===== config.mk =====
export PLATFORM = ihp-sg13g2
export DESIGN_NAME = mc_controller
export DESIGN_NICKNAME = d
export VERILOG_FILES = /design/src/rtl/mc_controller.sv
export SDC_FILE = /design/constraint.sdc
export NUM_CORES = 1
export LEC_CHECK = 0
export BUFFER_PORTS_ARGS = -buffer_cell sg13g2_buf_2
export CORE_AREA = 17 17 80 83
export DETAILED_ROUTE_END_ITERATION = 6
export DIE_AREA = 0 0 97 100
export PLACE_DENSITY = 0.65
export SLEW_MARGIN = 20
export SYNTH_ARGS = -nofsm -noshare
export SYNTH_HDL_FRONTEND = slang
export SYNTH_SLANG_ARGS = --single-unit

===== constraint.sdc =====
create_clock -name clk -period 1.8 [get_ports clk]
set_input_delay 0.54 -clock clk [delete_from_list [all_inputs] [get_ports clk]]
set_output_delay 0.54 -clock clk [all_outputs]
set_load 0.02 [all_outputs]

===== src/rtl/mc_controller.sv =====
// Multi-cycle MIPS-style main controller.
// A Moore FSM sequences fetch/decode/execute/writeback. The only Mealy terms are
// the mem_ready-qualified fetch/store signals and the zero-qualified branch PC write.
// While rst is low every output is forced to zero.
module mc_controller #(
  parameter bit ILLEGAL_HALT = 1'b1
) (
  input  logic       clk,
  input  logic       rst,
  input  logic [5:0] opcode,
  input  logic [5:0] funct,
  input  logic       zero,
  input  logic       mem_ready,
  output logic       PCWrite,
  output logic       PCWriteCond,
  output logic       IorD,
  output logic       MemRead,
  output logic       MemWrite,
  output logic       IRWrite,
  output logic       MemToReg,
  output logic       RegDst,
  output logic       RegWrite,
  output logic       ALUSrcA,
  output logic       IsJal,
  output logic       IsLui,
  output logic [1:0] ALUSrcB,
  output logic [1:0] PCSource,
  output logic [3:0] ALUOp,
  output logic       instr_done,
  output logic       halted,
  output logic [3:0] state
);

  typedef enum logic [3:0] {
    StFetch   = 4'd0,
    StDecode  = 4'd1,
    StMemAddr = 4'd2,
    StMemRd   = 4'd3,
    StWbMem   = 4'd4,
    StMemWr   = 4'd5,
    StExecR   = 4'd6,
    StWbR     = 4'd7,
    StBranch  = 4'd8,
    StJump    = 4'd9,
    StJal     = 4'd10,
    StExecI   = 4'd11,
    StWbI     = 4'd12,
    StLui     = 4'd13,
    StJr      = 4'd14,
    StHalt    = 4'd15
  } state_e;

  typedef struct packed {
    logic       pc_write;
    logic       pc_write_cond;
    logic       i_or_d;
    logic       mem_read;
    logic       mem_write;
    logic       ir_write;
    logic       mem_to_reg;
    logic       reg_dst;
    logic       reg_write;
    logic       alu_src_a;
    logic       is_jal;
    logic       is_lui;
    logic [1:0] alu_src_b;
    logic [1:0] pc_source;
    logic [3:0] alu_op;
    logic       instr_done;
    logic       halted;
  } ctrl_t;

  localparam logic [5:0] OpRtype = 6'b000000;
  localparam logic [5:0] OpLw    = 6'b100011;
  localparam logic [5:0] OpSw    = 6'b101011;
  localparam logic [5:0] OpBeq   = 6'b000100;
  localparam logic [5:0] OpBne   = 6'b000101;
  localparam logic [5:0] OpJ     = 6'b000010;
  localparam logic [5:0] OpJal   = 6'b000011;
  localparam logic [5:0] OpAddi  = 6'b001000;
  localparam logic [5:0] OpLui   = 6'b001111;

  localparam logic [5:0] FnJr  = 6'b001000;
  localparam logic [5:0] FnAdd = 6'b100000;
  localparam logic [5:0] FnSub = 6'b100010;
  localparam logic [5:0] FnAnd = 6'b100100;
  localparam logic [5:0] FnOr  = 6'b100101;
  localparam logic [5:0] FnSlt = 6'b101010;

  localparam logic [3:0] AluAnd = 4'b0000;
  localparam logic [3:0] AluOr  = 4'b0001;
  localparam logic [3:0] AluAdd = 4'b0010;
  localparam logic [3:0] AluSub = 4'b0110;
  localparam logic [3:0] AluSlt = 4'b0111;

  state_e state_q, state_d;
  state_e illegal_next;
  logic   r_legal;
  logic [3:0] r_alu_op;
  ctrl_t  ctrl, ctrl_g;

  assign illegal_next = ILLEGAL_HALT ? StHalt : StFetch;

  // R-type funct decode: ALU operation and legality.
  always_comb begin
    r_legal  = 1'b1;
    r_alu_op = AluAdd;
    case (funct)
      FnAdd:   r_alu_op = AluAdd;
      FnSub:   r_alu_op = AluSub;
      FnAnd:   r_alu_op = AluAnd;
      FnOr:    r_alu_op = AluOr;
      FnSlt:   r_alu_op = AluSlt;
      default: r_legal  = 1'b0;
    endcase
  end

  // State register with synchronous active-low reset.
  always_ff @(posedge clk) begin
    if (!rst) begin
      state_q <= StFetch;
    end else begin
      state_q <= state_d;
    end
  end

  // Next-state logic.
  always_comb begin
    state_d = state_q;
    unique case (state_q)
      StFetch: begin
        if (mem_ready) state_d = StDecode;
      end
      StDecode: begin
        case (opcode)
          OpRtype:      state_d = (funct == FnJr) ? StJr : StExecR;
          OpLw, OpSw:   state_d = StMemAddr;
          OpBeq, OpBne: state_d = StBranch;
          OpJ:          state_d = StJump;
          OpJal:        state_d = StJal;
          OpAddi:       state_d = StExecI;
          OpLui:        state_d = StLui;
          default:      state_d = illegal_next;
        endcase
      end
      StMemAddr: begin
        if (opcode == OpLw)      state_d = StMemRd;
        else if (opcode == OpSw) state_d = StMemWr;
        else                     state_d = illegal_next;
      end
      StMemRd: begin
        if (mem_ready) state_d = StWbMem;
      end
      StMemWr: begin
        if (mem_ready) state_d = StFetch;
      end
      StExecR: state_d = r_legal ? StWbR : illegal_next;
      StExecI: state_d = StWbI;
      StHalt:  state_d = StHalt;
      // Final cycle of every other instruction class.
      default: state_d = StFetch;
    endcase
  end

  // Control decode from the current state.
  always_comb begin
    ctrl = '0;
    unique case (state_q)
      StFetch: begin
        ctrl.mem_read  = 1'b1;
        ctrl.alu_src_b = 2'b01;
        ctrl.alu_op    = AluAdd;
        ctrl.ir_write  = mem_ready;
        ctrl.pc_write  = mem_ready;
      end
      StDecode: begin
        ctrl.alu_src_b = 2'b11;
        ctrl.alu_op    = AluAdd;
      end
      StMemAddr, StExecI: begin
        ctrl.alu_src_a = 1'b1;
        ctrl.alu_src_b = 2'b10;
        ctrl.alu_op    = AluAdd;
      end
      StMemRd: begin
        ctrl.mem_read = 1'b1;
        ctrl.i_or_d   = 1'b1;
      end
      StWbMem: begin
        ctrl.reg_write  = 1'b1;
        ctrl.mem_to_reg = 1'b1;
        ctrl.instr_done = 1'b1;
      end
      StMemWr: begin
        ctrl.mem_write  = 1'b1;
        ctrl.i_or_d     = 1'b1;
        ctrl.instr_done = mem_ready;
      end
      StExecR: begin
        ctrl.alu_src_a = 1'b1;
        ctrl.alu_op    = r_alu_op;
      end
      StWbR: begin
        ctrl.reg_write  = 1'b1;
        ctrl.reg_dst    = 1'b1;
        ctrl.instr_done = 1'b1;
      end
      StBranch: begin
        ctrl.alu_src_a     = 1'b1;
        ctrl.alu_op        = AluSub;
        ctrl.pc_source     = 2'b01;
        ctrl.pc_write_cond = 1'b1;
        // opcode bit 0 separates bne from beq
        ctrl.pc_write      = opcode[0] ? ~zero : zero;
        ctrl.instr_done    = 1'b1;
      end
      StJump: begin
        ctrl.pc_source  = 2'b10;
        ctrl.pc_write   = 1'b1;
        ctrl.instr_done = 1'b1;
      end
      StJal: begin
        ctrl.pc_source  = 2'b10;
        ctrl.pc_write   = 1'b1;
        ctrl.reg_write  = 1'b1;
        ctrl.is_jal     = 1'b1;
        ctrl.instr_done = 1'b1;
      end
      StWbI: begin
        ctrl.reg_write  = 1'b1;
        ctrl.instr_done = 1'b1;
      end
      StLui: begin
        ctrl.reg_write  = 1'b1;
        ctrl.is_lui     = 1'b1;
        ctrl.instr_done = 1'b1;
      end
      StJr: begin
        ctrl.pc_source  = 2'b11;
        ctrl.pc_write   = 1'b1;
        ctrl.instr_done = 1'b1;
      end
      StHalt: begin
        ctrl.halted = 1'b1;
      end
      default: ctrl = '0;
    endcase
  end

  // Reset forces every output low, including mid-transfer strobes.
  assign ctrl_g = rst ? ctrl : '0;
  assign state  = rst ? state_q : 4'd0;

  assign PCWrite     = ctrl_g.pc_write;
  assign PCWriteCond = ctrl_g.pc_write_cond;
  assign IorD        = ctrl_g.i_or_d;
  assign MemRead     = ctrl_g.mem_read;
  assign MemWrite    = ctrl_g.mem_write;
  assign IRWrite     = ctrl_g.ir_write;
  assign MemToReg    = ctrl_g.mem_to_reg;
  assign RegDst      = ctrl_g.reg_dst;
  assign RegWrite    = ctrl_g.reg_write;
  assign ALUSrcA     = ctrl_g.alu_src_a;
  assign IsJal       = ctrl_g.is_jal;
  assign IsLui       = ctrl_g.is_lui;
  assign ALUSrcB     = ctrl_g.alu_src_b;
  assign PCSource    = ctrl_g.pc_source;
  assign ALUOp       = ctrl_g.alu_op;
  assign instr_done  = ctrl_g.instr_done;
  assign halted      = ctrl_g.halted;

endmodule


**After elaboration in Yosys (flattened, before gate mapping)**

Index checks and enable logic that the tools add are counted.

- Register bits after elaboration: 4
- Bits in latches: 0
- Memory bits (writable): 0
- Memory bits (read-only): 0
- Bits of input ports: 16
- Output and inout bits: 26
- Logic and storage cells: 80
- Memories: 0

- Add/sub/neg operators: 0
- Multipliers: 0
- Div/mod/pow operators: 0
- $lt $le $gt $ge: 0
- Equal/unequal tests: 32
- Shifts and indexed selects: 0
- Multiplexer cells: 31
- Bitwise operators: 1
- Reductions and logical operators: 15

Operator list:

| kind | count |
|---|---|
| 6-bit == test, second input constant | 7 |
| 4-bit == test, second input constant | 8 |
| 4-bit two-way mux | 8 |
| 4-bit one-hot mux with 8 select lines | 1 |
| 4-bit one-hot mux with 7 select lines | 1 |
| 22-bit two-way mux | 1 |
| 6-bit by 4-bit == test with 1-bit output, second input constant | 3 |
| 4-bit by 3-bit == test with 1-bit output, second input constant | 4 |
| 1-bit two-way mux | 14 |
| 6-bit by 2-bit == test with 1-bit output, second input constant | 2 |
| 6-bit by 3-bit == test with 1-bit output, second input constant | 2 |
| 2-bit one-hot mux with 3 select lines | 2 |
| 3-bit one-hot mux with 4 select lines | 1 |
| 4-bit one-hot mux with 3 select lines | 1 |
| 2-bit OR reduction | 6 |
| 5-bit OR reduction | 2 |
| 4-bit by 2-bit == test with 1-bit output, second input constant | 2 |
| 4-bit OR reduction | 2 |
| 8-bit OR reduction | 1 |
| 6-bit logical NOT | 1 |
| 2-bit != test, second input constant | 3 |
| 4-bit by 1-bit == test with 1-bit output, second input constant | 1 |
| 4-bit logical NOT | 1 |
| 1-bit one-hot mux with 3 select lines | 1 |
| other kinds (4) | 4 |

**Longest topological paths before layout**

Gate-level depths: netlist (run 1).

- Word-level depth: 5
- Gate-level depth with buffers: 6
- Gate-level depth less buffers: 5

**Worst setup path before layout (run 1)**

No wires, ideal clock.

- Path type: input to output
- Start point: input port rst
- End point: output port PCWrite
- Arrival time: 1223 ps
- Slack: 37 ps
- Cell stages on the path: 5
- Path buffers: 1
- Path through: buf_2 nand2_1 nor4_2 a21oi_1 nand2b_1

- Cells in the longest elaborated chain, start to end: 1

Ends and longest elaborated chain:

| element | RTL line | text |
|---|---|---|
| start, declared | 9 | `input logic rst,` |
| 22-bit two-way mux | 251 | `assign ctrl_g = rst ? ctrl : '0;` |
| end, declared | 14 | `output logic PCWrite,` |

Every way passes these cells.

**Worst setup path after layout (run 1)**

Ends and elaborated chain as after synthesis.

==> metrics, run 1 <==
GRT Resource Usage Total=6.742%; RSZ-0062 raised after global routing=false; Yosys cell types=30; Layout Nets=225; status=completed; Int Power=0.4631 mW; Biggest register=state_q; Critical Path AT=1.21 ns; hold_sp=state_q[2]; period utilization=97.07%; first-iteration detailed-routing DRC count=83; fin. max-slew vios=0; Worst Tran Pin Value=0.2167 ns; max reg flops=4; CTS clk-pin slew, worst paths=0.03 ns; crit-path cells=buf_2 > buf_4 > nand2_2 > nor4_2 > a21oi_1 > nand2b_1 > buf_2; total congestion overflow=0; # diodes=0; vias in the first global route=1260; slowest CP cell=nor4_2; CP Max Fanout=5; Top delay family on crit path=simple AND/OR/NAND/NOR gates; # setup viols final=0; total power=0.9531 mW; WHS Endpoint=state_q[2]; area leader, netlist=dfrbpq_1; largest net degree at the start of global routing=9; Hold Path Class=register to register; Worst-Skew Late Latency=0.13 ns; Seq/Total Area, Yosys=12.14%; initial antenna violation count=0; Root Buffer Master=buf_2; Die H=100 um; Setup crit end kind=output port; Psw=0.4899 mW; sw frac=51.40%; Critical Path RT=1.26 ns; sequential share of power=21.5%; worst rel slew slack=91.36%; Mapped Area=1615 sq um; share of layout cells above drive strength 1=25.60%; Die W=97 um; Worst R2R End=state_q[3]; setup_tns=0 ns; Clock Power Share=5.6%; tap cells=0; crit path kind=input pin to output port; Largest regs=state_q (4); die area=9700 sq um; H-tree level count=1; pwr/cell area=464.0 nW/um^2; Inserted Clock Buffers=3; number of remaining DRC errors=0; Worst setup SP type=input pin; core area=3774 sq um; endpoints failing hold=0; Synth top area share=12.14%; #FFs+latches synth=4; vias per cell=5.908; post-layout min period=1.747 ns; most used cell, CP=buf_2; number of buffers and inverters on the critical path=3; GPL Wtd Cong=0.5153; # port buffers=40; num rows=16; max frequency=572.3 MHz; Filler cells=270; TritonCTS clock tree=done; Top Ports=42; final WL=4534 um; CP peak stage delay=0.18 ns; Worst R2R Start=state_q[1]; Longest Clk Path Bufs=2; Reg2Reg Setup Slack=0.53 ns; mean area per synthesized cell=10.49 sq um; average wire per standard cell=21.90 um; Area growth syn-to-layout=27.19%; Logic pwr share=72.9%; max-fanout violation count=0; via count=1223; Final ANT Viol Nets=0; CTS Sinks=4; worst hold path depth=2; peak supply drop=3.900 mV; Starting Density=42.79%; Worst Reg-to-Reg Cells=6; Lkg Pwr=108.6 nW; synth top area cells=dfrbpq_1, a21oi_1, nor2_1; 1st-pass router iterations=4; first-pass GRT wire length=7286 um; Cells after Synth=154; clk_skew=0.0009097 ns; Detailed Place HPWL=3750 um; Max Cap Violations=0; YS warnings=1
==> layout by cell type, fill, tap and decap left out, drive strengths merged <==
cell type  count
a21o           2
a21oi         16
a221oi         4
a22oi          4
and2           4
and3           2
and4           3
buf           60
dfrbpq         4
inv           10
mux2           1
nand2         14
nand2b        10
nand3          4
nand4          1
nor2          18
nor2b          7
nor3          12
nor4           6
o21ai         14
or2            2
or3            2
tiehi          4
tielo          1
xor2           2
==> power groups by stage <==
stage / sequential (mW) / combinational (mW) / clock (mW)
after floorplan: 0.187 / 0.514 / 0
after global placement: 0.205 / 0.677 / 0
after detailed placement: 0.205 / 0.681 / 0
after CTS: 0.204 / 0.684 / 0.0562
after global routing: 0.208 / 0.768 / 0.0614
final: 0.205 / 0.695 / 0.0533
==> per-layer routing <==
| layer | wire length [um] | part of all wire (%) | global-route usage (%) | vias up |
|---|---|---|---|---|
| Metal1 | - | - | - | 639 |
| Metal2 | 2525 | 56 | 18.75 | 563 |
| Metal3 | 1892 | 42 | 9.609 | 21 |
| Metal4 | 115 | 2.5 | 0 | 0 |
| Metal5 | 0 | 0 | 0 | - |
==> area by class of cell <==
| type | count | area, sq um | share of cell area (%) |
|---|---|---|---|
| Multi-Input combinational cell | 128 | 1239 | 60.34 |
| Sequential cell | 4 | 196.0 | 9.541 |
| Clock buffer | 3 | 27.22 | 1.325 |
| Tie cell | 5 | 36.29 | 1.767 |
| Inverter | 10 | 56.25 | 2.739 |
| Timing Repair Buffer | 57 | 499.0 | 24.29 |
==> synth_stat cells <==
master    instances
a21o_1            2
a21oi_1          16
a221oi_1          4
a22oi_1           4
and2_1            4
and3_1            2
and4_1            3
buf_1             2
buf_16            1
buf_2             6
buf_4             1
dfrbpq_1          4
inv_1            10
mux2_1            1
nand2_1          14
nand2b_1         10
nand3_1           4
nand4_1           1
nor2_1           18
nor2b_1           7
nor3_1           11
nor3_2            1
nor4_1            5
nor4_2            1
o21ai_1          14
or2_1             2
or3_1             2
tiehi             1
tielo             1
xor2_1            2
==> how the worst max path moves through the flow <==
stage,slack (ns),endpoint,cells after the start,from
detailed placement,0.04,ALUOp[0],7,rst
floorplan,0.04,PCWrite,5,rst
finish,0.05,PCWrite,7,rst
global placement,0.06,ALUOp[1],7,funct[1]
global route,0.002,PCWrite,7,rst
CTS,0.03,ALUOp[0],7,rst
==> cell families (layout without fill, tap and decap cells) <==
kind of cell	after synthesis	count (layout)	share of synthesized area (%)
AOI/OAI and AO/OA	40	40	24.71
buffers and inverters	20	70	11.35
xor gates and xnor gates	2	2	1.798
and+or+nand+nor	85	85	47.98
muxes	1	1	1.124
DFF	4	4	12.14
other	2	5	0.8990
==> repair_timing <==
| action | in CTS | in global routing |
|---|---|---|
| endpoints found under the setup margin | 0 | 4 |
| gates resized for setup | 0 | 6 |
| setup buffers | 0 | 0 |
| hold buffers | 0 | 0 |
==> worst reg2reg max path: stages (launching register included) <==
cell	delay (ns)
dfrbpq_1	0.22
buf_1	0.19
xor2_1	0.22
a22oi_1	0.13
o21ai_1	0.19
or3_1	0.14
o21ai_1	0.06
==> per-stage QoR <==
| step | cell area, sq um | setup slack, ns | utilization, % | hold slack, ns | cells |
|---|---|---|---|---|---|
| 6_report | 2054 | 0.05274 | 54.42 | 0.4064 | 207 |
| 5_1_grt | 2054 | 0.002307 | 54.42 | 0.4231 | 207 |
| 4_1_cts | 2027 | 0.03368 | 53.70 | 0.4108 | 207 |
| 3_5_place_dp | 1999 | 0.03973 | 52.98 | 0.4028 | 204 |
| 3_3_place_gp | 1999 | 0.05944 | 52.98 | 0.3904 | 204 |
| 2_1_floorplan | 1637 | 0.03705 | - | 0.4056 | 157 |
Power figures use the tool's default switching activity.
==> run 2, diff against run 1 <==
- clock period: 1.8 -> 1.7 ns (I/O delays scaled with it)
==> metrics, run 2 (same netlist as run 1, synthesis figures left out) <==
# diodes=0; crit path kind=input pin to output port; Worst-Skew Late Latency=0.14 ns; GRT Metal3 Usage=9.191%; status=completed; Setup crit end kind=output port; Critical Path AT=1.16 ns; Inserted Clock Buffers=3; first-iteration detailed-routing DRC count=176; Worst Tran Pin Value=0.2302 ns; pwr/cell area=488.9 nW/um^2; GR Layer Usage Metal4=0%; fin. max-slew vios=0; CTS Sinks=4; Largest regs=state_q (4); Metal4 WL post-DR=177 um; Top Ports=42; Detailed Place HPWL=3827 um; Biggest register=state_q; Worst setup SP type=input pin; # port buffers=40; TritonCTS clock tree=done; RSZ-0062 raised after global routing=true; peak supply drop=2.605 mV; number of remaining DRC errors=0; max-fanout violation count=0; dpl cells=209; Final ANT Viol Nets=0; most frequent cells in the layout=buf_2, nor2_1, buf_1, a21oi_1, o21ai_1; max reg flops=4; Hold Path Class=register to register; most used cell, CP=buf_2; initial antenna violation count=0; via count=1280; final WL=4685 um; average wire per standard cell=22.10 um; die area=9700 sq um; Lkg Pwr=104.2 nW; worst hold path depth=3; Longest Clk Path Bufs=2; CP peak stage delay=0.17 ns; crit-path cells=buf_2 > nand2_1 > inv_2 > nand2_2 > or3_1 > nor3_1 > buf_2; largest net degree at the start of global routing=9; core area=3774 sq um; Non-Filler Instances=212; worst rel slew slack=90.82%; GRT Resource Usage Total=6.630%; slowest CP cell=or3_1; # setup viols final=0; share of layout cells above drive strength 1=26.42%; post-layout min period=1.673 ns; num rows=16; wl on Metal2=2604 um; vias in the first global route=1198; Area growth syn-to-layout=29.66%; clk_skew=0.003598 ns; CP Max Fanout=2; vias per cell=6.038; GR Util Metal2=18.81%; total congestion overflow=0; period utilization=98.42%; Root Buffer Master=buf_2; Critical Path RT=1.19 ns; Layout Nets=230; first-pass GRT wire length=7279 um; max frequency=597.7 MHz; gr busiest metal=Metal2; commonest non-fill, non-tap cell in the layout=buf_2; endpoints failing hold=0; Die H=100 um; Worst Reg-to-Reg Cells=6; tap cells=0; total power=1.024 mW; 1st-pass router iterations=4; wire length on Metal3=1904 um; Die W=97 um; H-tree level count=1; Max Cap Violations=0; CTS clk-pin slew, worst paths=0.03 ns; Starting Density=42.79%; GPL Wtd Cong=0.5008
-- run 2: cell count changes in the layout (fill, tap and decap cells not counted) --
cell	change
buf_2	+2
dfrbpq_1	-1
a21oi_2	+1
buf_4	-1
buf_1	+4
dfrbpq_2	+1
a21oi_1	-1
-- run 2: final cells by class --
| cell class | count | area [sq um] |
|---|---|---|
| sequential | 4 | 197.8 |
| fill | 278 | 1680 |
| clock buffer | 3 | 27.22 |
| timing repair buffer | 62 | 531.6 |
| tie | 5 | 36.29 |
| inverter | 10 | 56.25 |
| multi-input combinational | 128 | 1245 |
-- run 2: path summary, 6_finish.rpt --
path | from | to | slack [ns]
worst max-delay path | rst | ALUOp[0] | 0.03
worst min-delay path | state_q[2] | state_q[2] | 0.45
worst max register to register | state_q[1] | state_q[3] | 0.42
worst min register to register | state_q[2] | state_q[2] | 0.45
-- run 2: where the power goes --
part / total [mW] / switching, mW / internal [mW]
clock: 0.0606 / 0.0261 / 0.0345
combinational: 0.749 / 0.471 / 0.279
sequential: 0.214 / 0.0302 / 0.183
-- run 2: worst max-delay path, delay by kind of cell --
kind	cells	cell delay (ns)
buffers and inverters	3	0.24
and+or+nand+nor	4	0.42
-- run 2: repair_timing --
item | 4_1_cts | 5_1_grt
setup endpoints to repair | 0 | 6
resized for setup | 0 | 6
hold buffers | 0 | 0
setup buffers | 0 | 0
-- run 2: metal layers --
metal   vias to the layer above  share of wire [%]
Metal4                        0                3.8
Metal5                        -                  0
Metal3                       50                 41
Metal2                      581                 56
Metal1                      649                  -
-- run 2: stage by stage --
step           worst slack [ns]  util, %  area, sq um  hold slack, ns  setup TNS (ns)
2_1_floorplan         0.0003204        -         1640          0.4056               0
3_3_place_gp            0.03664    54.09         2041          0.4560               0
3_5_place_dp            0.01916    54.09         2041          0.4677               0
4_1_cts                 0.01319    54.81         2068          0.4775               0
5_1_grt                -0.02758    55.48         2094          0.4781        -0.05443
6_report                0.02685    55.48         2094          0.4451               0
